## config.mk

```make
export PLATFORM = ihp-sg13g2
export DESIGN_NAME = uart_tx_scheduler
export DESIGN_NICKNAME = d
export VERILOG_FILES = /design/src/rtl/uart_tx_scheduler.sv
export SDC_FILE = /design/constraint.sdc
export NUM_CORES = 1
export LEC_CHECK = 0
export BUFFER_PORTS_ARGS = -buffer_cell sg13g2_buf_2
export CAP_MARGIN = 0
export CELL_PAD_IN_SITES_DETAIL_PLACEMENT = 0
export CELL_PAD_IN_SITES_GLOBAL_PLACEMENT = 2
export CORE_MARGIN = 35
export CORE_UTILIZATION = 25
export CTS_BUF_LIST = sg13g2_buf_2 sg13g2_buf_4 sg13g2_buf_8
export CTS_CLUSTER_DIAMETER = 150
export DETAILED_ROUTE_END_ITERATION = 7
export HOLD_SLACK_MARGIN = 0.05
export PLACE_DENSITY = 0.62
export SLEW_MARGIN = 20
export SYNTH_ARGS = -nofsm -noshare
export SYNTH_HDL_FRONTEND = slang
export SYNTH_SLANG_ARGS = --single-unit
```

## constraint.sdc

```tcl
create_clock -name CLOCK_125_p -period 3.4 [get_ports CLOCK_125_p]
set_input_delay 0.68 -clock CLOCK_125_p [delete_from_list [all_inputs] [get_ports CLOCK_125_p]]
set_output_delay 0.68 -clock CLOCK_125_p [all_outputs]
set_load 0.005 [all_outputs]
```

## src/rtl/uart_tx_scheduler.sv

```systemverilog
// Round-robin arbiter sharing one UART Tx line between NREQ byte requesters.
// Frame: start(0), data LSB first, even parity (^data), two stop bits; CLK_DIV clocks per bit.
module uart_tx_scheduler #(
  parameter int unsigned NREQ    = 4,
  parameter int unsigned GID_W   = 2,
  parameter int unsigned CLK_DIV = 1085
) (
  input  logic                CLOCK_125_p,
  input  logic                RESET,
  input  logic [NREQ-1:0]     req_valid,
  input  logic [8*NREQ-1:0]   req_data,
  output logic [NREQ-1:0]     req_ready,
  output logic [GID_W-1:0]    grant_id,
  output logic                busy,
  output logic                frame_done,
  output logic                Tx
);

  typedef enum logic {IDLE, SHIFT} state_t;

  localparam logic [10:0] DIV_LAST = 11'(CLK_DIV - 1);

  state_t           state;
  state_t           next_state;
  logic [GID_W-1:0] rr_ptr;
  logic [GID_W-1:0] pick;
  logic             any_req;
  logic [7:0]       pick_byte;
  logic [10:0]      div_cnt;
  logic [3:0]       bit_idx;
  logic [10:0]      frame;      // remaining bits after the start bit: {stop, stop, parity, data}
  logic             accept;
  logic             bit_end;
  logic             last_bit;

  assign bit_end  = (div_cnt == DIV_LAST);
  assign last_bit = (bit_idx == 4'd11);

  // Pick the first valid requester scanning upward from rr_ptr, wrapping to 0
  always_comb begin
    pick    = '0;
    any_req = 1'b0;
    for (int unsigned i = 0; i < NREQ; i++) begin
      if (!any_req && req_valid[i] && (i >= 32'(rr_ptr))) begin
        pick    = GID_W'(i);
        any_req = 1'b1;
      end
    end
    for (int unsigned i = 0; i < NREQ; i++) begin
      if (!any_req && req_valid[i] && (i < 32'(rr_ptr))) begin
        pick    = GID_W'(i);
        any_req = 1'b1;
      end
    end
  end

  // Select the granted requester's byte
  always_comb begin
    pick_byte = '0;
    for (int unsigned i = 0; i < NREQ; i++) begin
      if (32'(pick) == i) pick_byte = req_data[8*i +: 8];
    end
  end

  // Next-state logic plus the combinational accept and frame_done strobes
  always_comb begin
    next_state = state;
    accept     = 1'b0;
    req_ready  = '0;
    frame_done = 1'b0;
    case (state)
      IDLE: begin
        // RESET gate keeps req_ready low while reset is held (state already reads IDLE)
        if (any_req && !RESET) begin
          accept     = 1'b1;
          req_ready  = NREQ'(1) << pick;
          next_state = SHIFT;
        end
      end
      SHIFT: begin
        if (bit_end && last_bit) begin
          frame_done = 1'b1;
          next_state = IDLE;
        end
      end
      default: next_state = IDLE;
    endcase
  end

  // State register
  always_ff @(posedge CLOCK_125_p or posedge RESET) begin
    if (RESET) state <= IDLE;
    else       state <= next_state;
  end

  // Datapath: latch on accept, then shift one frame bit out every CLK_DIV clocks
  always_ff @(posedge CLOCK_125_p or posedge RESET) begin
    if (RESET) begin
      Tx       <= 1'b1;
      busy     <= 1'b0;
      grant_id <= '0;
      rr_ptr   <= '0;
      div_cnt  <= '0;
      bit_idx  <= '0;
      frame    <= '1;
    end else if (accept) begin
      frame    <= {2'b11, ^pick_byte, pick_byte};
      Tx       <= 1'b0;
      busy     <= 1'b1;
      div_cnt  <= '0;
      bit_idx  <= '0;
      grant_id <= pick;
      rr_ptr   <= (pick == GID_W'(NREQ - 1)) ? '0 : pick + GID_W'(1);
    end else if (state == SHIFT) begin
      if (bit_end) begin
        div_cnt <= '0;
        if (last_bit) begin
          Tx      <= 1'b1;
          busy    <= 1'b0;
          bit_idx <= '0;
        end else begin
          Tx      <= frame[0];
          frame   <= {1'b1, frame[10:1]};
          bit_idx <= bit_idx + 4'd1;
        end
      end else begin
        div_cnt <= div_cnt + 11'd1;
      end
    end
  end

endmodule

```

* Yosys cells after proc, flatten, opt, wreduce, memory -nomap -nowiden
Cells that the tools add are included.
Storage, ports and cells: bits in registers 33, input bits 38, logic and storage cells 99
Operators by class: add/subtract/negate cells 3, $lt $le $gt $ge 6, equal/unequal tests 6, shift operators 1, muxes and demuxes 45, bitwise logic cells 1, reduce and logical (&&, ||, !) cells 29
Operators by type and width (number):
- $mux 11 | 7
- $mux 8 | 4
- $mux 4 | 6
- $mux 1 | 21
- $logic_and 1x1->1 | 14
- $mux 2 | 6
- $add 11x1->11 const B | 1
- $eq 11x11->1 const B | 1
- $reduce_xor 8->1 | 1
- $logic_not 1->1 | 7
- $reduce_and 3->1 | 2
- $reduce_bool 2->1 | 3
- $add 4x1->4 const B | 1
- $eq 2x2->1 const B | 2
- $eq 4x4->1 const B | 1
- $ge 1x2->1 const A | 2
- $lt 1x2->1 const A | 2
- $shl 1x2->4 const A | 1
- $add 2x1->2 const B | 1
- $eq 2x1->1 const B | 1
- $ge 2x2->1 const A | 1
- $logic_not 2->1 | 1
- $lt 2x2->1 const A | 1
- $ne 2x2->1 const B | 1
- 3 further kinds | 3

* Depth between registers and ports, before layout
Gate-level depths: netlist of run 1.
word-level depth 33, gate-level depth with buffers 11, mapped depth without buffers 8

* Least setup slack after synthesis of run 1
Ideal clock, no wire load.
path kind input to output, from input port req_valid[1], to output port req_ready[0], arrival 1.460 ns, data required time 2.720 ns, slack 1.260 ns, stages 7, path through or2_1 buf_8 nor2_1 nor2b_1 buf_1 buf_1 and2_1
Between the ends: cells in the longest elaborated chain, start to end 25, elaborated cells between the ends (all ways) 32
RTL lines:
- from (decl) | line 10 | input logic [NREQ-1:0] req_valid,
- $logic_and 1x1->1 (2 in a row) | line 44 | if (!any_req && req_valid[i] && (i >= 32'(rr_ptr))) begin
- $mux 1 | line 44
- $logic_not 1->1 | line 44
- $logic_and 1x1->1 (2 in a row) | line 44
- $mux 1 | line 44
- $logic_not 1->1 | line 44
- $logic_and 1x1->1 | line 44
- $mux 1 | line 44
- [5 not listed]
- $logic_and 1x1->1 (2 in a row) | line 50 | if (!any_req && req_valid[i] && (i < 32'(rr_ptr))) begin
- $mux 1 | line 50
- $logic_not 1->1 | line 50
- $logic_and 1x1->1 (2 in a row) | line 50
- $mux 2 / $mux 1 (equally long branches) | line 50
- $shl 1x2->4 / $logic_and 1x1->1 (equally long branches) | line 76, 74
- $mux 4 * | line 74 | if (any_req && !RESET) begin
- $mux 4 * | line 71 | case (state)
- to (decl) | line 12 | output logic [NREQ-1:0] req_ready,
Mark *: on every way between the ends. The rest lies on a longest branch, timed or not.

* Worst setup path in the final report of run 1
from input port req_valid[0], to output port req_ready[0]
Between the ends: cells in the longest elaborated chain, start to end 28, elaborated cells between the ends (all ways) 35
RTL lines (line):
- $logic_and 1x1->1 | 44
- $mux 1 | 44
- $logic_not 1->1 | 44
- $logic_and 1x1->1 (2 in a row) | 44
- $mux 1 | 44
- $logic_not 1->1 | 44
- $logic_and 1x1->1 (2 in a row) | 44
- $mux 1 | 44
- [8 not listed]
- $logic_and 1x1->1 (2 in a row) | 50
- $mux 1 | 50
- $logic_not 1->1 | 50
- $logic_and 1x1->1 (2 in a row) | 50
- $mux 2 / $mux 1 (equally long branches) | 50
- $shl 1x2->4 / $logic_and 1x1->1 (equally long branches) | 76, 74
- $mux 4 * | 74
- $mux 4 * | 71
Marks and branches as above.

==> results of run 1 <==
==> cells by family after synthesis <==
kind of cell | Yosys count | share of synthesized area
and+or+nand+nor | 123 | 0.310
DFF | 31 | 0.406
buffers and inverters | 22 | 0.0689
xor gates and xnor gates | 12 | 0.0466
AOI/OAI and AO/OA | 61 | 0.168
==> layout by cell type (no fill, tap or decap), types with 9 or more instances in the layout <==
master / Yosys / layout
nand3b_1: 12 / 12
nand3_1: 17 / 17
buf_4: 4 / 9
dfrbpq_1: 31 / 31
a21oi_1: 17 / 17
a22oi_1: 19 / 19
buf_2: 0 / 46
o21ai_1: 17 / 17
nor2_1: 20 / 20
nand2_1: 27 / 27
buf_1: 5 / 21
==> power breakdown <==
group	switching, W	total [W]	internal (W)
clock network	0.0000840	0.000182	0.0000974
registers	0.0000406	0.000621	0.000581
logic	0.0000940	0.000189	0.0000952
total	0.000219	0.000992	0.000773
==> worst paths after layout <==
path                                      to  cells past startpoint
worst max-delay path            req_ready[0]                      7
worst min-delay path                frame[8]                      2
worst max register to register      frame[8]                      9
worst min register to register      frame[8]                      2
max in group asynchronous                 Tx                      4
min in group asynchronous        grant_id[1]                      2
==> registers in the layout (all words and copies together) (netlist names) <==
| register | cells |
|---|---|
| frame | 9 |
| state | 1 |
| div_cnt | 11 |
| bit_idx | 4 |
| Tx | 1 |
| grant_id | 2 |
| rr_ptr | 2 |
| busy | 1 |
==> Yosys cell counts, drive strengths merged <==
library cell / count
dfrbpq: 31
nand2: 27
nor2: 21
a22oi: 19
a21oi: 18
nand3: 17
o21ai: 17
buf: 14
nand3b: 12
and3: 8
inv: 8
and4: 7
xor2: 7
a221oi: 6
or2: 6
and2: 5
nand4: 5
nor2b: 5
nor3: 5
xnor2: 5
nand2b: 3
a21o: 1
nor4: 1
or3: 1
==> worst reg2reg max path, stage by stage (launching register included) <==
cell and delay, ns:
dfrbpq_1 0.24, a21o_1 0.14, a221oi_1 0.21, buf_1 0.22, a22oi_1 0.17, and4_1 0.13, a221oi_1 0.17, xnor2_1 0.15
xnor2_1 0.12, o21ai_1 0.06
==> layer usage <==
metal	global-route usage	vias up
Metal5	0	-
Metal1	-	1046
Metal4	0	0
Metal3	0.0599	12
Metal2	0.0714	839
==> metrics by stage <==
stage	hold WS (ns)	utilization	setup WS, ns	instance area (µm²)	instances
detailed placement	0.281	0.287	1.10	4100	302
global route	0.309	0.296	1.04	4230	312
finish	0.289	0.296	1.17	4230	312
CTS	0.292	0.296	1.14	4230	312
global placement	0.277	0.287	1.12	4100	302
floorplan	0.263	-	1.26	3740	249
==> area by class of cell <==
cell class | instances | area share
Timing Repair Buffer | 67 | 0.135
Inverter | 8 | 0.0107
Multi-Input combinational cell | 196 | 0.464
Clock inverter | 1 | 0.00129
Clock buffer | 9 | 0.0309
Sequential cell | 31 | 0.359
==> results.toml, run 1 <==
[setup_path]
cp_num_buf_inv = 2
r2r-start = "rr_ptr[1]"
worstSetupEndpointType = "output port"
timing_worst_setup_path_type = "input pin to output port"
crit_slowest_cell = "a221oi_1"
crit_start = "req_valid[0]"
cpLargestDelayFamily = "simple AND/OR/NAND/NOR gates"
critPathMaxStageDelay_ns = 0.24
crit_chain = "buf_2 -> or2_1 -> a221oi_1 -> a21oi_2 -> and2_1 -> and2_1 -> buf_2"
rrSetupSlack_ns = 1.66
worst_ep_arrival_time_ns = 1.55
cp_max_fo = 5
cp.required_ns = 2.72
critPathLaunchType = "input pin"

[finish]
nFillCells = 1013
n_antenna_cell = 0
regArea_mm2 = 0.00152
area_growth_pct = 13.2
num-nets-final = 351
drive_above_1_share = 0.189
multi_input_area_mm2 = 0.00196

[power_and_ir_drop]
p_total_w = 0.000992
p_leak_nw = 637
p_per_area_mw_per_mm2 = 234
vdd_ir_drop_max_uv = 8140

[yosys]
yosys.area.top_type = "dfrbpq_1"
yosys_warnings = 1
syn_area_mm2 = 0.00374
synthTopCellsByArea = "dfrbpq_1 41%, a22oi_1 5.5%, nand2_1 5.2%, a21oi_1 4.1%, nand3_1 4.1%"
ys_ff_latch = 31
seq_area_frac_synth = 0.406
synth_nets = 287
netlist-cell-type-count = 30
synth_top_cell_area_share = 0.406
syn-instance-count = 249
avgSynthCellArea_um2 = 15.0

[sta]
drv_fanout = 0
hold_viol_final = 0
rsz0062_at_grt = "false"
worstMarginPinSlew_ns = 0.418
min_period_ns = 2.23
period_share = 0.656
setup_viol = 0
relSlewSlack = 0.833
clock_skew_ns = 0.00476
slew_viol_final = 0
fmax_mhz = 448
fin_tns_setup_ns = 0

[cts]
cts_sinks = 31
cts-buffers-inserted = 9
cts_tree = "built"
ctsHtreeMaxLevel = 3
ctsLongestPathBuffers = 2
clk_pin_slew_ns = 0.04
root_buffer = "buf_4"
cts_setup_buffers = 0
clk_latency_ns = 0.22
cts_resized = 0
hold_buffers = 0

[routing]
metal2_length_um = 4230
dr.max_layer_used = "Metal4"
dr_wl_metal4_um = 82
drt-initial-drc-count = 97
wirelength_um = 8800
routed-wl-metal3_um = 4500
num_vias = 1897
dr.pass1.iters = 4
antenna_left = 0
drc_errors = 0
routed_via_density = 6.08
wl_per_cell_um = 28.2

[run]
drv_cap = 0

[die]
die_h_um = 192
rows = 31
start_util = 0.262
io_pins = 47
tap_cells = 0
core_mm2 = 0.0143
die_width_um = 192
die-area_mm2 = 0.0370

[global_route]
grt_pass1_vias = 2024
grt_pass1_wl_um = 13300
grt_max_degree = 9
grt_overflow = 0
antenna_found_initial = 0
grt_usage = 0.0326

[placement]
dp_hpwl_um = 7500
place.gp.congestion = 0.532
portBuffers = 46

[status]
status = "complete, no violations"

[worst_hold_path]
hp-start = "frame[8]"
hold_path.class = "flop to flop"
Power figures use the tool's default switching activity.
==> run 2, diff against run 1 <==
--- a/config.mk
+++ b/config.mk
@@ -5,6 +5,7 @@
 export SDC_FILE = /design/constraint.sdc
 export NUM_CORES = 1
 export LEC_CHECK = 0
+export ABC_AREA = 1
 export BUFFER_PORTS_ARGS = -buffer_cell sg13g2_buf_2
 export CAP_MARGIN = 0
 export CELL_PAD_IN_SITES_DETAIL_PLACEMENT = 0
@@ -15,7 +16,7 @@
 export CTS_CLUSTER_DIAMETER = 150
 export DETAILED_ROUTE_END_ITERATION = 7
 export HOLD_SLACK_MARGIN = 0.05
-export PLACE_DENSITY = 0.62
+export PLACE_DENSITY = 0.67
 export SLEW_MARGIN = 20
 export SYNTH_ARGS = -nofsm -noshare
 export SYNTH_HDL_FRONTEND = slang
==> constraint.sdc (replaced) <==
create_clock -name CLOCK_125_p -period 2 [get_ports CLOCK_125_p]
set_input_delay 0.4 -clock CLOCK_125_p [delete_from_list [all_inputs] [get_ports CLOCK_125_p]]
set_output_delay 0.4 -clock CLOCK_125_p [all_outputs]
set_load 0.005 [all_outputs]
==> run 2 against run 1 <==
Net effect:
- combinational power rose to 3.6 times the previous value
- sequential share of layout area grew 1.2 points
- clock-buffer cell count unchanged
- via count is 8.8% lower
- worst hold slack lost 0.0037 ns
- design area down 3.3%
- synthesized cell count fell by 0.40%
- critical path depth rose by 3
- largest power group unchanged
==> results.toml, run 2 <==
[cts]
ctsHtreeMaxLevel = 3
clk_latency_ns = 0.23
clk_pin_slew_ns = 0.04
ctsLongestPathBuffers = 2
hold_buffers = 0
cts_resized = 0
cts_tree = "built"
cts-buffers-inserted = 9
cts_sinks = 31
cts_setup_buffers = 0
root_buffer = "buf_4"

[global_route]
antenna_found_initial = 0
grt_pass1_wl_um = 12200
grt_max_degree = 9
grt_overflow = 0
grt_usage = 0.0307
grt_pass1_vias = 2007

[sta]
setup_viol = 0
slew_viol_final = 0
fin_tns_setup_ns = 0
worstMarginPinSlew_ns = 0.234
rsz0062_at_grt = "false"
fmax_mhz = 591
clock_skew_ns = 0.00469
min_period_ns = 1.69
hold_viol_final = 0
setup_slack_ns = 0.309
hold_ws_ns = 0.285
drv_fanout = 0
relSlewSlack = 0.907
period_share = 0.846

[routing]
dr.pass1.iters = 4
dr_wl_metal4_um = 35
antenna_left = 0
wirelength_um = 7760
drt-initial-drc-count = 46
drc_errors = 0
metal2_length_um = 3300
num_vias = 1731
routed-wl-metal3_um = 4420
wl_per_cell_um = 24.4
routed_via_density = 5.44

[setup_path]
crit_start = "req_valid[1]"
timing_worst_setup_path_type = "input pin to output port"
critPathMaxStageDelay_ns = 0.18
cp.required_ns = 1.60
cp_max_fo = 8
critPathCapture = "req_ready[2]"
rrSetupSlack_ns = 0.45
worst_ep_arrival_time_ns = 1.29
worstSetupEndpointType = "output port"
r2r-start = "rr_ptr[1]"
r2r_end = "frame[8]"
crit_chain = "buf_2 -> inv_4 -> nor2_1 -> a21oi_2 -> nand4_1 -> or2_1 -> nand2_1 -> buf_1 -> nor2_1 -> buf_2"
critPathLaunchType = "input pin"
crit_slowest_cell = "buf_1"
worst-r2r-cell-count = 14

[die]
die_width_um = 188
start_util = 0.260
io_pins = 47
core_mm2 = 0.0133
tap_cells = 0
rows = 30
die_h_um = 188
die-area_mm2 = 0.0353

[placement]
portBuffers = 46
dp_hpwl_um = 6580
place_ws_ns = 0.179
place.gp.congestion = 0.544

[run]
drv_cap = 0

[finish]
reg.largest.list = "div_cnt: 11 flops, frame: 9 flops, bit_idx: 4 flops"
drive_above_1_share = 0.236
largest_reg_flops = 11
layout_commonest_cell = "buf_2"
top_register = "div_cnt"
area_growth_pct = 18.0
fin_util = 0.307
layout_common_cells = "46 x buf_2, 41 x nand2_1, 31 x dfrbpq_1"
nFillCells = 951
num-nets-final = 357
n_antenna_cell = 0

[yosys]
yosysMostFrequentCell = "nand2_1"
yosys_warnings = 1
syn_area_mm2 = 0.00347
seq_area_frac_synth = 0.438
synth_top_cell_area_share = 0.438
syn-instance-count = 248
ys_ff_latch = 31
netlist-cell-type-count = 29
synthTopCellsByArea = "dfrbpq_1 44%, nand2_1 8.6%, nand3_1 5.8%, nor2_1 5.2%, inv_1 3.9%"
ys_top_cells_by_count = "41 x nand2_1, 31 x dfrbpq_1, 25 x inv_1, 25 x nor2_1, 22 x nand3_1"
synthFlopType = "dfrbpq_1"
avgSynthCellArea_um2 = 14.0
yosys.area.top_type = "dfrbpq_1"
synth_nets = 286

[status]
status = "complete, no violations"

[worst_hold_path]
hold_path.class = "flop to flop"

[power_and_ir_drop]
vdd_ir_drop_max_uv = 6660
p_total_w = 0.00220
p_leak_nw = 585
p_per_area_mw_per_mm2 = 538
-- run 2: changes by cell type in the layout (fill, tap and decap cells not counted), sizes merged, moves of 7 or more --
cell    delta
a22oi     -10
inv       +18
nand2     +25
nand3b    -11
nor2       +7
-- run 2: worst min path at each step --
stage	startpoint	end	slack (ns)	cells after the start
2_1_floorplan	bit_idx[2]	bit_idx[2]	0.26	2
3_3_place_gp	bit_idx[2]	bit_idx[2]	0.27	2
3_5_place_dp	bit_idx[2]	bit_idx[2]	0.28	2
4_1_cts	bit_idx[2]	bit_idx[2]	0.29	2
5_1_grt	bit_idx[2]	bit_idx[2]	0.31	2
6_report	bit_idx[2]	bit_idx[2]	0.28	2
-- run 2: through the flow --
stage	std cells	cell area (µm²)
after floorplan	248	3470
after global placement	308	3960
after detailed placement	308	3960
after CTS	318	4090
after global routing	318	4090
final	318	4090
-- run 2: critical path, delay by kind of cell --
| family | cells | cell delay (ns) |
|---|---|---|
| simple gates | 5 | 0.41 |
| buf+inv | 4 | 0.38 |
| compound gates | 1 | 0.09 |
-- run 2: cell families (layout without fill, tap and decap cells) --
kind of cell / after synthesis / after routing / synth area share
DFF: 31 / 31 / 0.438
AOI/OAI and AO/OA: 38 / 38 / 0.113
buffers and inverters: 33 / 103 / 0.0659
xor gates and xnor gates: 11 / 11 / 0.0461
and+or+nand+nor: 135 / 135 / 0.337
-- run 2: routing by layer --
metal,vias up,global-route usage,share of wire
Metal4,0,0,0.0045
Metal3,3,0.0641,0.57
Metal2,746,0.0575,0.43
Metal1,982,-,-
Metal5,-,0,0
-- run 2: cell type report --
| class | instances | area [µm²] | share of cell area |
|---|---|---|---|
| Clock buffer | 9 | 131 | 0.0319 |
| Clock inverter | 1 | 5.44 | 0.00133 |
| Inverter | 26 | 147 | 0.0359 |
| Multi-Input combinational cell | 184 | 1720 | 0.420 |
| Sequential cell | 31 | 1520 | 0.371 |
| Timing Repair Buffer | 67 | 570 | 0.139 |
-- run 2: where the power goes --
part	internal, W	switching [W]	total, W
logic	0.000311	0.000377	0.000688
clock network	0.000165	0.000146	0.000312
registers	0.00112	0.0000826	0.00120
